==> config.mk <==
export PLATFORM = asap7
export DESIGN_NAME = tx_mac_control_flat
export DESIGN_NICKNAME = d
export VERILOG_FILES = /design/src/rtl/tx_mac_control_pkg.sv /design/src/rtl/tx_mac_control_if.sv /design/src/rtl/tx_mac_control.sv /design/src/flat_wrapper.sv
export SDC_FILE = /design/constraint.sdc
export NUM_CORES = 1
export LEC_CHECK = 0
export BUFFER_PORTS_ARGS = -buffer_cell BUFx2_ASAP7_75t_R
export CORE_MARGIN = 1
export CORE_UTILIZATION = 40
export CORNER = BC
export CTS_CLUSTER_DIAMETER = 25
export DETAILED_ROUTE_END_ITERATION = 6
export PLACE_DENSITY_LB_ADDON = 0.2
export REMOVE_ABC_BUFFERS = 1
export SLEW_MARGIN = 20
export SYNTH_ARGS = -nofsm -noshare
export SYNTH_HDL_FRONTEND = slang
export SYNTH_SLANG_ARGS = --single-unit
==> constraint.sdc <==
# times in ps, capacitances in fF
create_clock -name switch_clk -period 840 [get_ports switch_clk]
set_input_delay 168 -clock switch_clk [delete_from_list [all_inputs] [get_ports switch_clk]]
set_output_delay 168 -clock switch_clk [all_outputs]
set_load 1 [all_outputs]
==> src/rtl/tx_mac_control_pkg.sv <==
// Shared constants, state encoding and CRC-32 helper for the GMII transmit MAC.
package tx_mac_control_pkg;

  localparam int          DATA_WIDTH      = 8;
  localparam logic [7:0]  PREAMBLE_BYTE   = 8'h55;
  localparam logic [7:0]  SFD_BYTE        = 8'hD5;
  localparam logic [31:0] CRC32_CONSTANT  = 32'hDEBB20E3;
  localparam logic [31:0] CRC32_INIT      = 32'hFFFF_FFFF;
  localparam logic [31:0] CRC32_POLY_REFL = 32'hEDB8_8320;
  localparam int          PREAMBLE_BYTES  = 8;
  localparam int          MIN_FRAME_BYTES = 60;
  localparam int          MAX_DATA_BYTES  = 1514;
  localparam int          IFG_BYTES       = 12;

  typedef enum logic [2:0] {
    IDLE,
    PREAMBLE,
    DATA,
    PAD,
    FCS,
    DROP,
    IFG
  } state_t;

  // Reflected Ethernet CRC-32, one byte per call, LSB of the byte first.
  function automatic logic [31:0] crc32_next(input logic [31:0] crc,
                                             input logic [7:0]  data);
    logic [31:0] c;
    c = crc ^ {24'h0, data};
    for (int i = 0; i < 8; i++) begin
      c = c[0] ? ((c >> 1) ^ CRC32_POLY_REFL) : (c >> 1);
    end
    return c;
  endfunction

endpackage

==> src/rtl/tx_mac_control_if.sv <==
// Frame-side handshake and GMII transmit bundle for tx_mac_control.
interface tx_mac_control_if;
  import tx_mac_control_pkg::*;

  logic [DATA_WIDTH-1:0] frame_data_i;
  logic                  frame_valid_i;
  logic                  frame_sof_i;
  logic                  frame_eof_i;
  logic                  frame_error_i;
  logic                  frame_ready_o;
  logic [DATA_WIDTH-1:0] gmii_tx_data_o;
  logic                  gmii_tx_en_o;
  logic                  gmii_tx_er_o;
  logic [31:0]           tx_frame_count_o;
  logic [31:0]           tx_abort_count_o;

  modport master (
    output frame_data_i, frame_valid_i, frame_sof_i, frame_eof_i, frame_error_i,
    input  frame_ready_o, gmii_tx_data_o, gmii_tx_en_o, gmii_tx_er_o,
           tx_frame_count_o, tx_abort_count_o
  );

  modport slave (
    input  frame_data_i, frame_valid_i, frame_sof_i, frame_eof_i, frame_error_i,
    output frame_ready_o, gmii_tx_data_o, gmii_tx_en_o, gmii_tx_er_o,
           tx_frame_count_o, tx_abort_count_o
  );

endinterface

==> src/rtl/tx_mac_control.sv <==
// GMII transmit MAC: preamble/SFD insertion, padding to minimum size, FCS append,
// abort signalling and inter-frame gap, with registered GMII outputs.
//
// state    | meaning
// IDLE     | waiting for sof; non-sof bytes are drained and discarded
// PREAMBLE | emitting 0x55 bytes then the SFD
// DATA     | forwarding accepted payload bytes, checking for aborts
// PAD      | emitting 0x00 until the minimum frame length is reached
// FCS      | emitting the four CRC bytes, LSB first
// DROP     | discarding the rest of an aborted frame up to its eof
// IFG      | enforcing the inter-frame gap before returning to IDLE
module tx_mac_control
  import tx_mac_control_pkg::*;
(
  input  logic            switch_clk,
  input  logic            switch_rst_n,
  tx_mac_control_if.slave tx_if
);

  localparam logic [10:0] MIN_CNT  = 11'(MIN_FRAME_BYTES);
  localparam logic [10:0] MAX_CNT  = 11'(MAX_DATA_BYTES);
  localparam logic [10:0] SAT_CNT  = 11'h7FF;
  localparam logic [3:0]  IFG_LOAD = 4'(IFG_BYTES - 1);
  localparam logic [2:0]  PRE_LOAD = 3'(PREAMBLE_BYTES - 2);

  state_t      state_q, state_d;
  logic [2:0]  pre_cnt_q, pre_cnt_d;
  logic [10:0] byte_cnt_q, byte_cnt_d;
  logic [1:0]  fcs_idx_q, fcs_idx_d;
  logic [3:0]  ifg_cnt_q, ifg_cnt_d;
  logic [31:0] crc_q, crc_d;
  logic        err_q, err_d;
  logic        first_q, first_d;
  logic [7:0]  txd_q, txd_d;
  logic        txen_q, txen_d;
  logic        txer_q, txer_d;
  logic [31:0] frame_cnt_q, frame_cnt_d;
  logic [31:0] abort_cnt_q, abort_cnt_d;

  logic        valid, sof, eof;
  logic        ready_c;
  logic        data_abort;
  logic [10:0] cnt_inc;
  logic [31:0] fcs_word;

  assign valid    = tx_if.frame_valid_i;
  assign sof      = tx_if.frame_sof_i;
  assign eof      = tx_if.frame_eof_i;
  assign cnt_inc  = (byte_cnt_q == SAT_CNT) ? byte_cnt_q : byte_cnt_q + 11'd1;
  assign fcs_word = ~crc_q ^ {32{err_q}};

  assign data_abort = !valid || (sof && !first_q) || (cnt_inc > MAX_CNT);

  always_comb begin
    ready_c = 1'b0;
    case (state_q)
      IDLE:       ready_c = valid && !sof;
      DATA, DROP: ready_c = 1'b1;
      default:    ready_c = 1'b0;
    endcase
  end

  always_ff @(posedge switch_clk or negedge switch_rst_n) begin
    if (!switch_rst_n) state_q <= IDLE;
    else               state_q <= state_d;
  end

  always_comb begin
    state_d = state_q;
    case (state_q)
      IDLE:     if (valid && sof) state_d = PREAMBLE;
      PREAMBLE: if (pre_cnt_q == 3'd0) state_d = DATA;
      DATA: begin
        if (data_abort)  state_d = (valid && eof) ? IFG : DROP;
        else if (eof)    state_d = (cnt_inc < MIN_CNT) ? PAD : FCS;
      end
      PAD:      if (cnt_inc >= MIN_CNT) state_d = FCS;
      FCS:      if (fcs_idx_q == 2'd3) state_d = IFG;
      DROP:     if (valid && eof) state_d = IFG;
      IFG:      if (ifg_cnt_q == 4'd0) state_d = IDLE;
      default:  state_d = IDLE;
    endcase
  end

  always_comb begin
    txd_d       = 8'h00;
    txen_d      = 1'b0;
    txer_d      = 1'b0;
    crc_d       = crc_q;
    byte_cnt_d  = byte_cnt_q;
    pre_cnt_d   = pre_cnt_q;
    fcs_idx_d   = fcs_idx_q;
    ifg_cnt_d   = ifg_cnt_q;
    err_d       = err_q;
    first_d     = first_q;
    frame_cnt_d = frame_cnt_q;
    abort_cnt_d = abort_cnt_q;
    case (state_q)
      IDLE: begin
        crc_d      = CRC32_INIT;
        byte_cnt_d = 11'd0;
        fcs_idx_d  = 2'd0;
        err_d      = 1'b0;
        first_d    = 1'b1;
        // The first preamble byte leaves while the sof byte is still held.
        if (valid && sof) begin
          txd_d     = PREAMBLE_BYTE;
          txen_d    = 1'b1;
          pre_cnt_d = PRE_LOAD;
        end
      end
      PREAMBLE: begin
        txen_d = 1'b1;
        if (pre_cnt_q == 3'd0) begin
          txd_d = SFD_BYTE;
        end else begin
          txd_d     = PREAMBLE_BYTE;
          pre_cnt_d = pre_cnt_q - 3'd1;
        end
      end
      DATA: begin
        if (data_abort) begin
          txen_d      = 1'b1;
          txer_d      = 1'b1;
          abort_cnt_d = abort_cnt_q + 32'd1;
          if (valid && eof) ifg_cnt_d = IFG_LOAD;
        end else begin
          txd_d      = tx_if.frame_data_i;
          txen_d     = 1'b1;
          crc_d      = crc32_next(crc_q, tx_if.frame_data_i);
          byte_cnt_d = cnt_inc;
          first_d    = 1'b0;
          if (eof) err_d = tx_if.frame_error_i;
        end
      end
      PAD: begin
        txen_d     = 1'b1;
        crc_d      = crc32_next(crc_q, 8'h00);
        byte_cnt_d = cnt_inc;
      end
      FCS: begin
        txen_d    = 1'b1;
        txd_d     = fcs_word[{fcs_idx_q, 3'b000} +: 8];
        fcs_idx_d = fcs_idx_q + 2'd1;
        if (fcs_idx_q == 2'd3) begin
          frame_cnt_d = frame_cnt_q + 32'd1;
          ifg_cnt_d   = IFG_LOAD;
        end
      end
      DROP: begin
        if (valid && eof) ifg_cnt_d = IFG_LOAD;
      end
      IFG: begin
        if (ifg_cnt_q != 4'd0) ifg_cnt_d = ifg_cnt_q - 4'd1;
      end
      default: ;
    endcase
  end

  always_ff @(posedge switch_clk or negedge switch_rst_n) begin
    if (!switch_rst_n) begin
      pre_cnt_q   <= 3'd0;
      byte_cnt_q  <= 11'd0;
      fcs_idx_q   <= 2'd0;
      ifg_cnt_q   <= 4'd0;
      crc_q       <= CRC32_INIT;
      err_q       <= 1'b0;
      first_q     <= 1'b0;
      txd_q       <= 8'h00;
      txen_q      <= 1'b0;
      txer_q      <= 1'b0;
      frame_cnt_q <= 32'd0;
      abort_cnt_q <= 32'd0;
    end else begin
      pre_cnt_q   <= pre_cnt_d;
      byte_cnt_q  <= byte_cnt_d;
      fcs_idx_q   <= fcs_idx_d;
      ifg_cnt_q   <= ifg_cnt_d;
      crc_q       <= crc_d;
      err_q       <= err_d;
      first_q     <= first_d;
      txd_q       <= txd_d;
      txen_q      <= txen_d;
      txer_q      <= txer_d;
      frame_cnt_q <= frame_cnt_d;
      abort_cnt_q <= abort_cnt_d;
    end
  end

  // Ready is combinational (IDLE drain depends on the input), so it is gated
  // by reset to stay low while reset is held.
  assign tx_if.frame_ready_o    = ready_c & switch_rst_n;
  assign tx_if.gmii_tx_data_o   = txd_q;
  assign tx_if.gmii_tx_en_o     = txen_q;
  assign tx_if.gmii_tx_er_o     = txer_q;
  assign tx_if.tx_frame_count_o = frame_cnt_q;
  assign tx_if.tx_abort_count_o = abort_cnt_q;

endmodule

==> src/flat_wrapper.sv <==
// flat-port wrapper written by rule: the top's interface ports become plain ports
module tx_mac_control_flat import tx_mac_control_pkg::*;
  (switch_clk, switch_rst_n, tx_if_frame_data_i, tx_if_frame_valid_i, tx_if_frame_sof_i, tx_if_frame_eof_i, tx_if_frame_error_i, tx_if_frame_ready_o, tx_if_gmii_tx_data_o, tx_if_gmii_tx_en_o, tx_if_gmii_tx_er_o, tx_if_tx_frame_count_o, tx_if_tx_abort_count_o);
  tx_mac_control_if tx_if_i ();
  input  logic switch_clk;
  input  logic switch_rst_n;
  input wire logic [$bits(tx_if_i.frame_data_i)-1:0] tx_if_frame_data_i;
  input wire logic [$bits(tx_if_i.frame_valid_i)-1:0] tx_if_frame_valid_i;
  input wire logic [$bits(tx_if_i.frame_sof_i)-1:0] tx_if_frame_sof_i;
  input wire logic [$bits(tx_if_i.frame_eof_i)-1:0] tx_if_frame_eof_i;
  input wire logic [$bits(tx_if_i.frame_error_i)-1:0] tx_if_frame_error_i;
  output wire logic [$bits(tx_if_i.frame_ready_o)-1:0] tx_if_frame_ready_o;
  output wire logic [$bits(tx_if_i.gmii_tx_data_o)-1:0] tx_if_gmii_tx_data_o;
  output wire logic [$bits(tx_if_i.gmii_tx_en_o)-1:0] tx_if_gmii_tx_en_o;
  output wire logic [$bits(tx_if_i.gmii_tx_er_o)-1:0] tx_if_gmii_tx_er_o;
  output wire logic [$bits(tx_if_i.tx_frame_count_o)-1:0] tx_if_tx_frame_count_o;
  output wire logic [$bits(tx_if_i.tx_abort_count_o)-1:0] tx_if_tx_abort_count_o;
  assign tx_if_i.frame_data_i = tx_if_frame_data_i;
  assign tx_if_i.frame_valid_i = tx_if_frame_valid_i;
  assign tx_if_i.frame_sof_i = tx_if_frame_sof_i;
  assign tx_if_i.frame_eof_i = tx_if_frame_eof_i;
  assign tx_if_i.frame_error_i = tx_if_frame_error_i;
  assign tx_if_frame_ready_o = tx_if_i.frame_ready_o;
  assign tx_if_gmii_tx_data_o = tx_if_i.gmii_tx_data_o;
  assign tx_if_gmii_tx_en_o = tx_if_i.gmii_tx_en_o;
  assign tx_if_gmii_tx_er_o = tx_if_i.gmii_tx_er_o;
  assign tx_if_tx_frame_count_o = tx_if_i.tx_frame_count_o;
  assign tx_if_tx_abort_count_o = tx_if_i.tx_abort_count_o;
  tx_mac_control u_core (.switch_clk(switch_clk), .switch_rst_n(switch_rst_n), .tx_if(tx_if_i));
endmodule
## Word-level counts from Yosys, hierarchy flattened

Index checks and enable logic that the tools add are counted.

- Input bits: 14
- Output and inout bits: 75
- Flip-flop bits (word level): 131
- Logic and storage cells: 146

- Eq/ne operators: 20
- $lt $le $gt $ge: 3
- Bitwise operators: 20
- Shifts and indexed selects: 1
- Add/subtract/negate cells: 6
- Reduce and logical (&&, ||, !) cells: 28
- Mux-type cells: 55

Operator list:

| cell | number |
|---|---|
| 2-to-1 mux 32 bit | 17 |
| NOT 13 -> 14 bit | 16 |
| case mux 32 bit (3 select lines) | 1 |
| adder 32 x 1 -> 32 bit (second input constant) | 2 |
| 2-to-1 mux 3 bit | 11 |
| case mux 11 bit (3 select lines) | 1 |
| NOT 32 bit | 1 |
| case mux 8 bit (4 select lines) | 1 |
| variable part select 32 x 6 -> 8 bit | 1 |
| XOR 32 bit | 1 |
| XOR 32 x 8 -> 32 bit | 1 |
| 2-to-1 mux 11 bit | 2 |
| case mux 3 bit (7 select lines) | 1 |
| 2-to-1 mux 4 bit | 4 |
| 2-to-1 mux 8 bit | 2 |
| inequality test 2 x 1 -> 1 bit (second input constant) | 8 |
| case mux 4 bit (4 select lines) | 1 |
| adder 11 x 1 -> 11 bit (second input constant) | 1 |
| == test 11 bit (second input constant) | 1 |
| greater-or-equal comparator 11 x 6 -> 1 bit (second input constant) | 1 |
| > comparator 11 bit (second input constant) | 1 |
| < comparator 11 x 6 -> 1 bit (second input constant) | 1 |
| == test 3 bit (second input constant) | 3 |
| case mux 1 bit (2 select lines) | 4 |
| other kinds (28) | 50 |

## Longest topological paths before layout

Gate-level depths: netlist of run 1.

- Word-level depth: 19
- Depth in mapped cells: 11
- Mapped depth without buffers: 9

## Least setup slack after synthesis of run 1

No wires, ideal clock.

- Path kind: input to output
- Start point: in tx_if_frame_valid_i
- End point: out tx_if_frame_ready_o
- Data required time: 672.0 ps
- Buffers on the path: 0
- Slack: 459.0 ps
- Arrival: 213.0 ps
- Stages on the path: 4
- Path through: INVx1 -> OA21x2 -> OAI21x1 -> AND2x2

- Word-level cells in the longest chain between the ends: 3

Ends and longest elaborated chain:

| item | line | RTL |
|---|---|---|
| from (decl) | flat_wrapper.sv:8 | `input wire logic [$bits(tx_if_i.frame_valid_i)-1:0] tx_if_frame_valid_i;` |
| logical AND 1 bit | tx_mac_control.sv:57 | `IDLE: ready_c = valid && !sof;` |
| case mux 1 bit (2 select lines) | tx_mac_control.sv:56 | `case (state_q)` |
| AND 1 bit | tx_mac_control.sv:192 | `assign tx_if.frame_ready_o = ready_c & switch_rst_n;` |
| to (decl) | flat_wrapper.sv:12 | `output wire logic [$bits(tx_if_i.frame_ready_o)-1:0] tx_if_frame_ready_o;` |

No other way between the ends.

## Final worst setup path of run 1

- Start point: reg u_core.state_q[0]
- End point: out tx_if_frame_ready_o

- Word-level cells in the longest chain between the ends: 4
- Elaborated cells on any way between the ends: 6
- Those cells by class: eq/ne: 2; mux: 1; bitwise: 1; reduce/logical: 2

Ends and longest elaborated chain:

| item | line | RTL |
|---|---|---|
| from (decl) | tx_mac_control.sv:26 | `state_t state_q, state_d;` |
| from (signal assigned) | tx_mac_control.sv:65 | `else state_q <= state_d;` |
| == test 3 x 2 -> 1 bit / == test 3 bit (equally long branches) | tx_mac_control.sv:56 |  |
| OR reduction 2 bit | tx_mac_control.sv:56 |  |
| case mux 1 bit (2 select lines) * | tx_mac_control.sv:56 |  |
| AND 1 bit * | tx_mac_control.sv:192 |  |

Mark *: on every way between the ends. The rest lies on a longest branch, timed or not.

==> out/results.ini, run 1 <==
[cells_and_area]
layout.nets=1057
diodes=0
drive_above_1_share_pct=36.2
final_cell_area_um2=144
fin_cells=1186
area_growth_pct=14.4

[setup_path]
start_kind=flip-flop
slowest_delay_ps=121
path_class=flip-flop to output port
end_kind=output port
worst-path-max-fanout=35
slowest_stage=DFFASRHQNx1
path_cells=NAND2x1 -> OAI21x1 -> AND2x2 -> BUFx2
crit_arrival_ps=274
cp.required_ps=672

[synth]
synth-adder-area-share_pct=0
synthArstFlopShare_pct=100
seq_area_frac_synth_pct=39.3
synth.avg_cell_area_um2=0.149
synth_cell_type_count=33
synth-warning-count=1
synthSimpleGateAreaFrac_pct=15.4
synth_comb_area_leader=XOR/XNOR gates
synth_top_area_share_pct=39.3
ys_ff_latch=131
syn_area_um2=126
synth_area_leader_cell=DFFASRHQNx1
syn-instance-count=846
synth_compound_area_share_pct=15.8
ys.flop_type=DFFASRHQNx1
synth_area_leaders=DFFASRHQNx1 (39%), XNOR2x2 (19%), OAI21x1 (4.2%)
synthXorXnorAreaFrac_pct=23.1

[timing]
fin_skew_ps=4.60
finalHoldViolations=0
max_freq_mhz=2260
layout_min_cycle_time_ps=442
worstMarginPinSlew_ps=221
setup_tns_ps=0
slew_viol_final=0
timing.hold.ws_ps=38.4
fin_crit_sh_pct=52.6
setup_viol=0
rsz0062_at_grt=false
relSlewSlack_pct=31.1

[place]
portBuffers=88
dp_hpwl_mm=1.78
placed_area_um2=139
place_inst=1154
gp_congestion=0.572

[die]
io-pin-count=89
coreArea_um2=311
die_y_um=19.8
dieArea_um2=391
dieWidth_um=19.8
start_util_pct=40.6
rows=65

[power_and_ir_drop]
p_per_area_nw_per_um2=11600
p_int_mw=1.05
p_seq_share_pct=22.2
leakage_nw=80.3
power.share.clock_pct=15.3
totalPowerFinal_mw=1.67
switching_power_uw=624
vdd_ir_drop_max_mv=2.83
power_frac_comb_pct=62.5
switching_share_pct=37.4

[outcome]
status=complete, no violations

[grt]
grt_usage_pct=8.06
overflow=0
grt_max_degree=87
grt_pass1_vias=7477
grt_pass1_wl_mm=3.99

[hold_path]
hp-class=flip-flop to flip-flop

[clock_tree]
cts_resized=0
path_clk_slew_ps=15
cts_root_buf=BUFx4
clkSinkCount=131
numCtsBuffers=17
holdBufCountCts=0
cts_tree=done
cts_buffer_depth=2
cts.htree.levels=4
cts_setup_buffers=0
clkLatencyLatePin_ps=63

[flow_run]
drv_cap=0

[detailed_routing]
drcViolationCount=0
dr.first_iter.drc_count=307
drt-total-wl_mm=2.55
first_pass_iters=4
post_drt_wl_per_cell_um=2.15
vias=8361
route.antenna.remaining_nets=0
via_per_inst=7.05

-- cells by family after synthesis --
kind of cell,Yosys count
other cells,1
simple gates,210
buf+inv,150
xor+xnor,181
compound gates,173
flops,131
-- layer usage --
| metal | vias up | routed length [um] | global-route usage [%] |
|---|---|---|---|
| M3 | 359 | 1240 | 15.8 |
| M5 | 0 | 65 | 1.74 |
| M7 | - | 0 | 0 |
| M6 | 0 | 0 | 0 |
| M2 | 4859 | 1080 | 20.0 |
| M4 | 65 | 170 | 1.94 |
| M1 | 3078 | - | - |
-- Yosys cell counts (2+ instances only) --
cell type / number
AND2x2: 27
NOR2x1: 25
XNOR2x2: 148
AO21x1: 38
OAI22x1: 3
OA211x2: 18
OA31x2: 3
BUFx6f: 2
OR4x1: 27
AOI21x1: 17
AO32x1: 5
OR5x1: 13
OR3x1: 47
AO221x1: 21
XOR2x2: 27
BUFx2: 34
DFFASRHQNx1: 131
XNOR2x1: 6
NAND2x1: 26
OAI21x1: 45
NOR3x1: 3
AND3x1: 26
OR2x2: 14
AOI22x1: 2
BUFx3: 5
INVx1: 107
OA21x2: 20
-- worst max-delay path, delay by kind of cell, from the launching register on --
family	cells	cell delay [ps]
DFF	1	121
and+or+nand+nor	2	64
buffers and inverters	1	14
AOI/OAI and AO/OA	1	12
-- power by group through the flow --
stage / logic, mW / registers [mW] / clock network, mW
after global placement: 1.04 / 0.373 / 0
final: 1.04 / 0.370 / 0.256
after global routing: 1.08 / 0.375 / 0.268
after CTS: 1.04 / 0.370 / 0.260
after floorplan: 0.934 / 0.357 / 0
after detailed placement: 1.04 / 0.374 / 0
-- layout make-up --
cell class	count	area [um2]
clock buffer	22	4.32
clock inverter	10	1.05
fill	1649	166
inverter	108	4.74
multi-input combinational	564	68.4
sequential	131	49.7
tap	130	3.79
tie	131	5.73
timing repair buffer	90	6.66
-- through the flow --
step | util [%] | setup slack [ps]
detailed placement | 44.7 | 411
global placement | 44.7 | 413
finish | 46.4 | 398
floorplan | - | 437
CTS | 46.4 | 395
global route | 46.4 | 387
-- final timing paths --
kind,startpoint,to,slack (ps),cells after the start
worst max-delay path,u_core.state_q[0]$_DFFE_PN0P_,tx_if_frame_ready_o,398,4
worst min-delay path,u_core.first_q$_DFFE_PN0P_,u_core.first_q$_DFFE_PN0P_,38,1
worst max register to register,u_core.state_q[0]$_DFFE_PN0P_,u_core.tx_if.tx_frame_count_o[31]$_DFFE_PN0P_,405,8
worst min register to register,u_core.first_q$_DFFE_PN0P_,u_core.first_q$_DFFE_PN0P_,38,1
max in group asynchronous,switch_rst_n,u_core.crc_q[21]$_DFFE_PN1P_,577,2
min in group asynchronous,switch_rst_n,u_core.tx_if.tx_abort_count_o[22]$_DFFE_PN0P_,120,1
-- state kept, by name (all words and copies together) (netlist names) --
register / flops
u_core.ifg_cnt_q: 4
u_core.err_q: 1
u_core.first_q: 1
u_core.state_q: 3
u_core.tx_if.gmii_tx_en_o: 1
u_core.tx_if.gmii_tx_er_o: 1
u_core.tx_if.tx_abort_count_o: 32
u_core.tx_if.gmii_tx_data_o: 8
u_core.tx_if.tx_frame_count_o: 32
u_core.pre_cnt_q: 3
u_core.byte_cnt_q: 11
u_core.crc_q: 32
u_core.fcs_idx_q: 2
-- cells in the final DEF (no fill, tap or decap), types with 13 or more instances in the layout --
master,synthesis,routed
BUFx10,0,16
AND2x2,27,27
OA21x2,20,20
OR5x1,13,13
AOI21x1,17,17
NAND2x1,26,26
OR3x1,47,47
OAI21x1,45,45
OR2x2,14,14
BUFx2,34,88
AO21x1,38,38
OA211x2,18,18
AO221x1,21,21
NOR2x1,25,25
XNOR2x2,148,148
TIEHIx1,1,131
AND3x1,26,26
DFFASRHQNx1,131,131
OR4x1,27,27
XOR2x2,27,27
INVx1,107,107
(Power assumes the default switching activity.)
==> run 2: changes to the inputs <==
clock period = 380 ps   (was 840 ps; I/O delays follow)
==> run 2 against run 1 <==
Compared with the run above:
- global-route usage rose by 0.12 points
- sequential power increased by 93%
- first-iteration DRC count shrank 36%
- largest cell class unchanged
- core utilization rose by 0.48 points
- combinational power increased by 140%
- flip-flop and latch count unchanged
- critical path depth up 6
- sequential share of layout area fell by 0.35 points
- register-to-register slack lost 390 ps
- setup slack got worse by 380 ps
- via count shrank 0.19%
- non-clock buffer count up 22
==> out/results.ini, run 2 (synthesis gave the netlist of run 1 again) <==
[setup_path]
end_kind=flip-flop
slowest_delay_ps=58
worst-path-max-fanout=17
path_cells=OR5x1 -> OA211x2 -> OA21x2 -> OA21x2 -> OAI21x1 -> INVx2 -> OA21x2 -> BUFx6f -> AO221x1 -> OAI21x1
crit-reg2reg-launch=u_core.byte_cnt_q[3]$_DFFE_PN0P_
cp.required_ps=427
r2r_cells=10
r2r_end=u_core.crc_q[14]$_DFFE_PN1P_
path_class=flip-flop to flip-flop
crit_arrival_ps=409
crit_end=u_core.crc_q[14]$_DFFE_PN1P_
cp_common_cell=OA21x2
startpoint=u_core.byte_cnt_q[3]$_DFFE_PN0P_
slowest_stage=DFFASRHQNx1
start_kind=flip-flop
reg2reg_slack_ps=17

[clock_tree]
numCtsBuffers=17
path_clk_slew_ps=13
cts_tree=done
clkLatencyLatePin_ps=63
holdBufCountCts=0
cts_root_buf=BUFx4
cts.htree.levels=4
cts_setup_buffers=0
cts_resized=0
cts_buffer_depth=2
clkSinkCount=131

[timing]
fin_skew_ps=4.32
layout_setup_ws_ps=17.4
finalHoldViolations=0
rsz0062_at_grt=false
slew_viol_final=0
fin_crit_sh_pct=95.4
worstMarginPinSlew_ps=128
setup_viol=0
max_freq_mhz=2760
layout_min_cycle_time_ps=363
relSlewSlack_pct=59.9
timing.hold.ws_ps=18.3

[cells_and_area]
multi_input_area_um2=68.4
final_common_cell=XNOR2x2
area_growth_pct=15.6
regArea_um2=49.7
layout.nets=1079
final_cell_area_um2=146
diodes=0
final_cell_mix=XNOR2x2 (148), DFFASRHQNx1 (131), TIEHIx1 (131)
n_fill_cell=1665
drive_above_1_share_pct=37.4

[detailed_routing]
m2_length_mm=1.06
drcViolationCount=0
wl_m3_mm=1.25
first_pass_iters=3
wl_m4_um=196
route.antenna.remaining_nets=0
dr.first_iter.drc_count=195
post_drt_wl_per_cell_um=2.13
via_per_inst=6.91
vias=8345
drt-total-wl_mm=2.57

[place]
dp_hpwl_mm=1.85
portBuffers=88
gp_congestion=0.573
placed_area_um2=141
preCtsSetupSlack_ps=24.9

[power_and_ir_drop]
leakage_nw=81.8
vdd_ir_drop_max_mv=6.95
totalPowerFinal_mw=3.71
p_per_area_nw_per_um2=25400

[die]
start_util_pct=40.6
rows=65
coreArea_um2=311
io-pin-count=89
die_y_um=19.8
dieArea_um2=391
dieWidth_um=19.8

[outcome]
status=complete, no violations

[grt]
grt_pass1_vias=7679
grt_pass1_wl_mm=4.02
grt_usage_pct=8.19
overflow=0
grt_max_degree=51

[hold_path]
hp-class=primary input to async pin

[flow_run]
drv_cap=0

[run 2: changes by cell type in the layout (fill, tap and decap cells not counted)]
cell	delta
BUFx2	+3
CKINVDCx5p33	-1
BUFx3	+21
INVx3	-2
BUFx12	-1
BUFx6f	+1
[run 2: worst min-delay path by stage]
stage	slack (ps)	start	endpoint	cells after the start
2_1_floorplan	37	u_core.first_q$_DFFE_PN0P_	u_core.first_q$_DFFE_PN0P_	1
3_3_place_gp	39	u_core.first_q$_DFFE_PN0P_	u_core.first_q$_DFFE_PN0P_	1
3_5_place_dp	38	u_core.crc_q[28]$_DFFE_PN1P_	u_core.crc_q[28]$_DFFE_PN1P_	1
4_1_cts	18	switch_rst_n	u_core.tx_if.tx_abort_count_o[19]$_DFFE_PN0P_	1
5_1_grt	16	switch_rst_n	u_core.tx_if.tx_abort_count_o[19]$_DFFE_PN0P_	1
6_report	18	switch_rst_n	u_core.tx_if.tx_abort_count_o[20]$_DFFE_PN0P_	1
[run 2: final cells by class]
cell class,count,area share (%)
flip-flops and latches,131,34.0
tie cells,131,3.93
inverters,108,3.25
clock inverters,7,0.400
multi-input cells,564,46.9
repair buffers,112,5.93
well taps,130,2.60
clock buffers,24,2.95
[run 2: per-layer routing]
layer | vias up | global-route usage [%] | share of wire, %
M2 | 4810 | 19.4 | 41
M4 | 69 | 2.33 | 7.6
M7 | - | 0 | 0
M3 | 342 | 16.3 | 48
M1 | 3122 | - | -
M6 | 0 | 0 | 0
M5 | 2 | 2.05 | 2.7
[run 2: worst max-delay path, delay by kind of cell, from the launching register on]
| family | cells | cell delay, ps |
|---|---|---|
| flip-flops | 1 | 58 |
| AND/OR/NAND/NOR | 1 | 51 |
| buffers and inverters | 2 | 47 |
| AO/OA/AOI/OAI | 7 | 178 |
[run 2: through the flow]
stage	std cells	utilization, %	TNS (ps)
final	1207	46.9	0
after global routing	1207	46.9	0
after CTS	1207	46.9	0
after detailed placement	1176	45.4	0
after global placement	1176	45.4	0
after floorplan	934	-	-70.0
[run 2: power by group]
part / switching, mW / total, mW / internal (mW) / leakage, nW
Clock: 0.218 / 0.537 / 0.319 / 4.41
Sequential: 0.126 / 0.715 / 0.589 / 14.5
Combinational: 1.03 / 2.46 / 1.43 / 62.9
==> run 3: changes to the inputs <==
CELL_PAD_IN_SITES_DETAIL_PLACEMENT = 1   (was not set)
CELL_PAD_IN_SITES_GLOBAL_PLACEMENT = 2   (was not set)
CORE_ASPECT_RATIO = 0.9   (was not set)
CORE_UTILIZATION = 38   (was 40)
==> run 3 against run 2 <==
Compared with the run above:
- combinational power about the same
- critical path type unchanged
- flip-flop and latch count unchanged
- worst hold slack worse by 2.4 ps
- die area grew 4.7%
- cell area up 0.30%
==> out/results.ini, run 3 (synthesis gave the netlist of run 1 again) <==
[outcome]
status=complete, no violations

[timing]
fin_crit_sh_pct=94.6
fin_skew_ps=4.89
setup_tns_ps=0
max_freq_mhz=2780
slew_viol_final=0
worstMarginPinSlew_ps=182
finalHoldViolations=0
setup_viol=0
layout_min_cycle_time_ps=359
rsz0062_at_grt=false
relSlewSlack_pct=43.0

[die]
dieWidth_um=21.2
rows=63
io-pin-count=89
die_y_um=19.3
coreArea_um2=326
dieArea_um2=409
start_util_pct=38.7

[setup_path]
path_buf_inv=2
start_kind=flip-flop
worst-path-max-fanout=18
cp_common_cell=OA21x2
path_class=flip-flop to flip-flop
slowest_delay_ps=59
crit_arrival_ps=407
cp.required_ps=427
path_cells=OR5x1 -> OA211x2 -> OA21x2 -> OA21x2 -> OAI21x1 -> INVx2 -> OA21x2 -> BUFx6f -> AO221x1 -> OAI21x1
slowest_stage=DFFASRHQNx1
end_kind=flip-flop
critPathTopFamily=compound AO/OA/AOI/OAI gates

[clock_tree]
numCtsBuffers=17
clkLatencyLatePin_ps=65
cts_resized=0
cts_tree=done
cts_buffer_depth=2
cts.htree.levels=4
cts_setup_buffers=0
holdBufCountCts=0
cts_root_buf=BUFx4
path_clk_slew_ps=14
clkSinkCount=131

[cells_and_area]
diodes=0
final_cell_mix=XNOR2x2 (148), DFFASRHQNx1 (131), TIEHIx1 (131)
layout.nets=1075
drive_above_1_share_pct=37.2
fin_cells=1200
final_common_cell=XNOR2x2
area_growth_pct=15.9
final_cell_area_um2=146

[power_and_ir_drop]
leakage_nw=82.2
vdd_ir_drop_max_mv=7.11
totalPowerFinal_mw=3.75
p_per_area_nw_per_um2=25600

[flow_run]
drv_cap=0

[place]
portBuffers=88
placed_area_um2=141
gp_congestion=0.557
dp_hpwl_mm=1.99
place_inst=1168

[detailed_routing]
post_drt_wl_per_cell_um=2.33
drcViolationCount=0
vias=8505
drt-total-wl_mm=2.79
wl_m4_um=163
first_pass_iters=4
route.antenna.remaining_nets=0
via_per_inst=7.09
m2_length_mm=1.23
wl_m3_mm=1.33
dr.first_iter.drc_count=240

[grt]
grt_usage_pct=8.44
overflow=0
grt_pass1_wl_mm=4.33
grt_pass1_vias=7947
grt_max_degree=69

[hold_path]
hp-class=primary input to async pin

==> run 3: cell count changes in the layout (fill, tap and decap cells not counted), moves of 2 or more <==
cell          before  now
INVx5              1    5
CKINVDCx5p33       0    2
INVx3              3    1
BUFx3             23   18
BUFx2             91   87
==> run 3: worst paths after layout <==
check / depth (start not counted) / startpoint / endpoint / slack [ps]
worst max-delay path: 10 / u_core.byte_cnt_q[3]$_DFFE_PN0P_ / u_core.crc_q[16]$_DFFE_PN1P_ / 21
worst min-delay path: 1 / switch_rst_n / u_core.tx_if.tx_abort_count_o[22]$_DFFE_PN0P_ / 16
worst max register to register: 10 / u_core.byte_cnt_q[3]$_DFFE_PN0P_ / u_core.crc_q[16]$_DFFE_PN1P_ / 21
worst min register to register: 1 / u_core.first_q$_DFFE_PN0P_ / u_core.first_q$_DFFE_PN0P_ / 39
max in group asynchronous: 2 / switch_rst_n / u_core.crc_q[21]$_DFFE_PN1P_ / 215
min in group switch_clk: 2 / tx_if_frame_data_i[5] / u_core.tx_if.gmii_tx_data_o[5]$_DFF_PN0_ / 26
==> run 3: power breakdown <==
group / internal [mW] / total [mW] / switching [mW]
Sequential: 0.589 / 0.724 / 0.135
Clock: 0.334 / 0.582 / 0.248
Combinational: 1.42 / 2.45 / 1.03
Total: 2.34 / 3.75 / 1.41
==> run 3: final cells by class <==
type	count	area, um2
Clock buffer	21	4.24
Clock inverter	11	1.49
Fill cell	2019	180
Inverter	108	4.74
Multi-Input combinational cell	564	68.4
Sequential cell	131	49.7
Tap cell	126	3.67
Tie cell	131	5.73
Timing Repair Buffer	108	8.35
==> run 3: routing by layer <==
metal | share of wire, % | global-route usage [%]
M2 | 44 | 20.6
M3 | 48 | 16.6
M4 | 5.8 | 2.12
M5 | 2.4 | 1.92
M6 | 0 | 0
M7 | 0 | 0
==> run 3: per-stage QoR <==
| step | hold slack [ps] | utilization (%) | setup WS (ps) |
|---|---|---|---|
| finish | 15.9 | 44.9 | 20.7 |
| global route | 14.1 | 44.9 | 8.64 |
| CTS | 15.9 | 44.9 | 21.1 |
| floorplan | 36.6 | - | -23.5 |
| global placement | 38.2 | 43.1 | 32.1 |
| detailed placement | 38.4 | 43.1 | 27.9 |
